[src/rtl/uart_frame_rx_pkg.sv]
// Shared definitions for the uart frame parser and its future transmit peer.
// Holds the parser state encoding, frame field widths and checksum helper.
package uart_frame_rx_pkg;

    typedef enum logic [2:0] {
        ST_HUNT    = 3'd0,
        ST_LEN     = 3'd1,
        ST_PAYLOAD = 3'd2,
        ST_CHK     = 3'd3,
        ST_HOLD    = 3'd4
    } state_t;

    localparam int         BYTE_W       = 8;
    localparam logic [7:0] SYNC_DEFAULT = 8'hA5;

    function automatic logic [BYTE_W-1:0] chk_add(
        input logic [BYTE_W-1:0] acc,
        input logic [BYTE_W-1:0] b
    );
        return acc + b;
    endfunction

endpackage

[src/rtl/uart_frame_rx_buf.sv]
// Payload buffer: one write port from the parser, one registered read port
// for the host.
module uart_frame_rx_buf #(
    parameter int DEPTH = 64,
    parameter int AW    = $clog2(DEPTH)
) (
    input  logic          clk,
    input  logic          rst,
    input  logic          we,
    input  logic [AW-1:0] waddr,
    input  logic [7:0]    wdata,
    input  logic [AW-1:0] raddr,
    output logic [7:0]    rdata
);

    logic [7:0] mem [DEPTH];

    always_ff @(posedge clk) begin
        if (we) begin
            mem[waddr] <= wdata;
        end
    end

    always_ff @(posedge clk) begin
        if (rst) begin
            rdata <= 8'h00;
        end else begin
            rdata <= mem[raddr];
        end
    end

endmodule

[src/rtl/uart_frame_rx.sv]
// Pops bytes from the uart RX FIFO and assembles SYNC/LEN/payload/CHK frames,
// holding one good payload for the host until it is acknowledged.
module uart_frame_rx
    import uart_frame_rx_pkg::*;
#(
    parameter int         MAX_LEN     = 64,
    parameter int         TIMEOUT_CYC = 50000,
    parameter logic [7:0] SYNC_BYTE   = SYNC_DEFAULT
) (
    input  logic                       clk,
    input  logic                       rst,
    input  logic                       uart_rx_ready,
    input  logic [7:0]                 uart_rx_byte,
    output logic                       uart_rx_read,
    output logic                       frame_valid,
    output logic [7:0]                 frame_len,
    input  logic [$clog2(MAX_LEN)-1:0] rd_addr,
    output logic [7:0]                 rd_data,
    input  logic                       frame_ack,
    output logic                       err_chk,
    output logic                       err_len,
    output logic                       err_timeout,
    output logic                       busy
);

    localparam int             AW      = $clog2(MAX_LEN);
    localparam int             TW      = $clog2(TIMEOUT_CYC + 1);
    localparam logic [8:0]     MAX_L   = 9'(MAX_LEN);
    localparam logic [TW-1:0]  TO_LAST = TW'(TIMEOUT_CYC - 1);

    state_t        state, nxt;
    logic          rd_q, pop, active, last;
    logic          e_chk, e_len, e_to;
    logic [7:0]    chk, len;
    logic [AW-1:0] idx;
    logic [TW-1:0] tcnt;

    // rd_q spaces pops so the uart has a cycle to refresh ready
    assign pop          = !rst && uart_rx_ready && (state != ST_HOLD) && !rd_q;
    assign uart_rx_read = pop;
    assign active       = state inside {ST_LEN, ST_PAYLOAD, ST_CHK};
    assign busy         = active;
    assign frame_valid  = (state == ST_HOLD);
    assign last         = (8'(idx) == len - 8'd1);

    always_comb begin
        nxt   = state;
        e_chk = 1'b0;
        e_len = 1'b0;
        e_to  = 1'b0;
        if (pop) begin
            unique case (state)
                ST_HUNT: begin
                    if (uart_rx_byte == SYNC_BYTE) nxt = ST_LEN;
                end
                ST_LEN: begin
                    if ({1'b0, uart_rx_byte} > MAX_L) begin
                        e_len = 1'b1;
                        nxt   = ST_HUNT;
                    end else if (uart_rx_byte == 8'h00) begin
                        nxt = ST_CHK;
                    end else begin
                        nxt = ST_PAYLOAD;
                    end
                end
                ST_PAYLOAD: begin
                    if (last) nxt = ST_CHK;
                end
                ST_CHK: begin
                    if (uart_rx_byte == chk) begin
                        nxt = ST_HOLD;
                    end else begin
                        e_chk = 1'b1;
                        nxt   = ST_HUNT;
                    end
                end
                default: ;
            endcase
        end else if (active && tcnt == TO_LAST) begin
            e_to = 1'b1;
            nxt  = ST_HUNT;
        end
        if (state == ST_HOLD && frame_ack) nxt = ST_HUNT;
    end

    always_ff @(posedge clk) begin
        if (rst) begin
            state       <= ST_HUNT;
            rd_q        <= 1'b0;
            chk         <= 8'h00;
            len         <= 8'h00;
            idx         <= '0;
            tcnt        <= '0;
            frame_len   <= 8'h00;
            err_chk     <= 1'b0;
            err_len     <= 1'b0;
            err_timeout <= 1'b0;
        end else begin
            state       <= nxt;
            rd_q        <= pop;
            err_chk     <= e_chk;
            err_len     <= e_len;
            err_timeout <= e_to;
            if (pop || !active) tcnt <= '0;
            else                tcnt <= tcnt + TW'(1);
            if (pop && state == ST_LEN) begin
                chk <= uart_rx_byte;
                len <= uart_rx_byte;
                idx <= '0;
            end
            if (pop && state == ST_PAYLOAD) begin
                chk <= chk_add(chk, uart_rx_byte);
                idx <= idx + AW'(1);
            end
            if (state == ST_CHK && nxt == ST_HOLD) frame_len <= len;
        end
    end

    uart_frame_rx_buf #(
        .DEPTH (MAX_LEN)
    ) u_buf (
        .clk   (clk),
        .rst   (rst),
        .we    (pop && state == ST_PAYLOAD),
        .waddr (idx),
        .wdata (uart_rx_byte),
        .raddr (rd_addr),
        .rdata (rd_data)
    );

endmodule

[config.mk]
export PLATFORM = asap7
export DESIGN_NAME = uart_frame_rx
export DESIGN_NICKNAME = d
export VERILOG_FILES = /design/src/rtl/uart_frame_rx_pkg.sv /design/src/rtl/uart_frame_rx_buf.sv /design/src/rtl/uart_frame_rx.sv
export SDC_FILE = /design/constraint.sdc
export NUM_CORES = 1
export LEC_CHECK = 0
export BUFFER_PORTS_ARGS = -buffer_cell BUFx2_ASAP7_75t_R
export CAP_MARGIN = 30
export CORE_MARGIN = 3
export CORE_UTILIZATION = 30
export CORNER = BC
export CTS_CLUSTER_SIZE = 24
export DETAILED_ROUTE_END_ITERATION = 6
export PLACE_DENSITY = 0.45
export SYNTH_ARGS = -nofsm -noshare
export SYNTH_HDL_FRONTEND = slang
export SYNTH_SLANG_ARGS = --single-unit
[constraint.sdc]
# times in ps, capacitances in fF
create_clock -name clk -period 712 [get_ports clk]
set_input_delay 142.4 -clock clk [delete_from_list [all_inputs] [get_ports clk]]
set_output_delay 142.4 -clock clk [all_outputs]
set_load 1 [all_outputs]
# After elaboration in Yosys (flattened, before gate mapping)
# Memories as Yosys holds them, arrays and structs flattened. A register that Yosys moved wholly into a read port is not among the register bits.
# Index checks and enable logic that the tools add are counted.
# totals
latchBits	0
elab_cells	67
ramBits	512
mem_bits_ro	0
in_bits	18
ff_bits	53
output_inout_bits	22
mem_count	1
# op_classes
n_addsub	4
n_bitwise	3
mul	0
shifts	0
n_reduce_logical	20
n_lt_le_gt_ge	1
mux	18
eq_ne	10
n_div	0
# memory_table
name	words	width	rd	rd_ports_with_merged_regs	write_ports	line	source
u_buf.mem	64	8	1	1	1	uart_frame_rx_buf.sv:16	logic [7:0] mem [DEPTH];
# ops
op	count
$mux 3	6
$add 16x1->16 const B	1
$eq 16x16->1 const B	1
$mux 8	2
$mux 6	2
$pmux 3 s4	1
$add 8x8->8	1
$eq 6x8->1	1
$eq 8x8->1	1
$eq 8x8->1 const B	1
$gt 8x7->1 const B	1
$logic_and 1x1->1	8
$logic_not 8->1	1
$sub 8x1->8 const B	1
$add 6x1->6 const B	1
$eq 3x2->1 const B	2
$eq 3x3->1 const B	2
$mux 1	6
$reduce_or 3->1	2
$reduce_or 2->1	2
$eq 3x1->1 const B	1
$logic_not 1->1	3
$logic_not 3->1	1
$ne 3x3->1 const B	1
other kinds (5)	7

# Depth between registers and ports, before layout
# logic_depth
word_depth	8
ltp_mapped	10
ltp_nobuf	9

# Cells and area by module
# From an unflattened synthesis, not the netlist that was laid out.
# unflattened
hier_cells	3080
hier_area_um2	388.819
# modules_own_cells
mod	area_each_um2	n_inst	seq_area_each_um2	cells_per_inst
uart_frame_rx_buf	345.721	1	151.632	2734
uart_frame_rx	43.098	1	15.455	346

# Worst setup path before layout
# Ideal clock, no wire load.
# synth_path
kind	in2out
from	input rst
to	output uart_rx_read
required_time_ps	569.6
t_arrival_ps	223.1
setup_slack_ps	346.5
path_buffers	1
path_stages	4
cell_sequence	BUFx2 -> INVx2 -> AND3x1 -> OA21x2
# synth_via
elab_chain_cells	4
# synth_rtl
element	line	source
start, declared	uart_frame_rx.sv:11	input logic rst,
$logic_not 1->1	uart_frame_rx.sv:39	assign pop = !rst && uart_rx_ready && (state != ST_HOLD) && !rd_q;
$logic_and 1x1->1 (3 in series)	uart_frame_rx.sv:39	
end, declared	uart_frame_rx.sv:14	output logic uart_rx_read,
# Every way passes these cells.

==> run metrics <==
status finished clean; CP max stage delay roughly 99 ps; largest net degree at the start of global routing between 100 and 150; M3 wire len 4730 µm; worst-case clock buffer depth 3; Leak 282 nW; final hold slack 45.1 ps; Clock Tree Root BUFx8; final instance area 412 µm²; Initial Util between 30% and 40%; DR WL M4 ~560 µm; Nets between 3000 and 4000; post-synthesis cell count around 3300; Worst-path clk slew 15 ps; CTS tree done; vias in the first global route 23100; post_cts resized 0; row count 135; Overall Global Routing Usage about 6.4%; Cell Area, Synth 404 µm²; Synth warnings 1; Hold-fix buffers, CTS 0; register area share after synthesis 41.3%; required time worst endpoint a little under 800 ps; Synth area leader DFFHQNx1; placed insts 3404; Max Used Layer M5; drt drc 0; part of the cycle the worst path needs 68.5%; Synth top area share 41.3%; clk sink count 573; area delta synth->final 1.92%; Critical Path Source Type primary input; via count 27100; Crit Path Class in -> reg; Worst slew margin between 30% and 40%; crit path cell chain BUFx2 -> INVx2 -> BUFx3 -> OA211x2 -> OR3x1 -> AND3x1 -> OR3x1 -> AO33x2; worst-path fanout max 58; Min-Delay Path Class reg -> reg; Final Skew 15.1 ps; DRT antenna net count 0; layout cell share with drive strength beyond 1 25.6%; IO buf count 39; P per Cell Area around 5700 nW/µm²; slowest CP cell INVx2; Synth cell types 40; diodes inserted 0; Synth Net Count 3295; H-tree depth 1; fmax between 2000 and 2500 MHz; IO Pins 40; Worst Tran Pin Value 223 ps; setup violators final 0; Starting DRT DRC Count 490; max-cap violations 0; Inserted Clock Buffers 31; die width 42.7 µm; first-pass GRT wire length roughly 15000 µm; CP Data Arrival Time between 500 and 600 ps; WL final 10200 µm; drt pass-1 iters 4; syn avg cell area 0.123 µm²; Synth area leaders DFFHQNx1 (41%), NAND2x1 (11%), OA211x2 (7.9%); postcts setup bufs 0; hpwl dp 6200 µm; count of pins over their slew limit 0; # fillers 6221; Die ar. between 1500 and 2000 µm²; Design Power about 0.0023 W; wire length per cell 2.95 µm; Clock Latency Late Sink 87 ps; TNS Setup 0 ps; M2 Wirelength between 4000 and 5000 µm; Core ar. around 1300 µm²; Non-Filler Instances roughly 3500; Chip Height between 40 and 50 µm; Peak VDD IR approximately 2.4 mV; Post-DP Area roughly 400 µm²; RSZ-0062 raised after global routing false; Final Hold Viols 0; grt ovf 0; Synth Register Bits 573; Final GP Congestion 0.547; CP endpoint kind register; Via density 7.82; fin crit period 488 ps; Crit path top cell by count OR3x1
-- cell usage after synthesis, drive strengths merged --
library cell  instances
AO21                330
OA22                  1
OR2                  19
AOI22                 1
OR4                  11
AND4                  8
XOR2                  9
FA                    3
NOR2                258
AND2                 32
OA222                 2
AND5                  3
MAJ                   1
OA21                308
OAI21                 9
OR3                 191
AOI221                1
NAND2               498
OAI22                 3
AO33                  4
INV                 320
AO221                 3
BUF                 280
OA211               274
AO32                  7
DFFHQN              573
XNOR2                11
OR5                   3
AOI21                14
AND3                 97
-- sequential cells by signal, indices dropped and copies added, names as in the netlist --
| signal | flops |
|---|---|
| err_len | 1 |
| u_buf.rdata | 8 |
| chk | 8 |
| u_buf.mem | 512 |
| state | 3 |
| err_timeout | 1 |
| idx | 6 |
| err_chk | 1 |
| frame_len | 8 |
| rd_q | 1 |
| tcnt | 16 |
| len | 8 |
-- cells in the final DEF, fill, tap and decap left out, drive strengths merged, types with 2 or more instances in the layout --
cell type and instances:
AND3 97, OA222 2, OR2 19, AO21 330, INV 331, FA 3, AO33 4, XOR2 9
NOR2 258, OR3 191, OA211 274, XNOR2 11, DFFHQN 573, OR4 11, AO221 3, AND2 32
AOI21 14, AND5 3, OAI21 9, AND4 8, BUF 118, NAND2 498, OR5 3, OAI22 3
OA21 308, AO32 7
-- routing by layer --
| metal | vias to the layer above | GRT usage (%) |
|---|---|---|
| M7 | - | 0 |
| M6 | 0 | 0 |
| M5 | 0 | 0.700 |
| M4 | 78 | 1.19 |
| M3 | 872 | 12.6 |
| M2 | 15600 | 16.7 |
| M1 | 10500 | - |
-- layout make-up --
type	count	area (µm²)	area share, %
clock buffers	46	12.1	2.94
clock inverters	11	0.889	0.216
inverters	320	14.0	3.41
multi-input cells	2101	202	49.0
flip-flops and latches	573	167	40.6
well taps	338	9.86	2.39
repair buffers	72	6.15	1.49
-- logic make-up after synthesis --
family	synth area share (%)
adder cells (fa/ha/maj)	0.184
buffers and inverters	8.73
XOR/XNOR	0.794
flip-flops	41.3
AO/OA/AOI/OAI	24.3
AND/OR/NAND/NOR	24.7
-- report_power, final --
part	leakage, nW	internal [W]	switching, W
clock network	12.6	0.000488	0.000456
registers	77.9	0.00121	0.00000432
logic	192	0.0000745	0.000103
-- through the flow --
step / util (%) / worst slack (ps)
final: 30.8 / 224
after global routing: 30.8 / 208
after CTS: 30.8 / 236
after detailed placement: 29.8 / 145
after global placement: 29.8 / 145
after floorplan: - / 347
-- final timing paths --
kind	cells past startpoint	slack [ps]	end	startpoint
worst max-delay path	8	224	u_buf.rdata[7]	rd_addr[0]
worst min-delay path	2	45	u_buf.mem[53][6]	u_buf.mem[53][6]
worst max register to register	6	333	u_buf.mem[43][5]	state[1]
worst min register to register	2	45	u_buf.mem[53][6]	u_buf.mem[53][6]
-- worst max-delay path: cells and delay by family --
| kind | cells | cell delay (ps) |
|---|---|---|
| AND/OR/NAND/NOR | 3 | 61 |
| AO/OA/AOI/OAI | 2 | 79 |
| buffers and inverters | 3 | 203 |
Note: power is estimated with default switching activity, not from simulation.
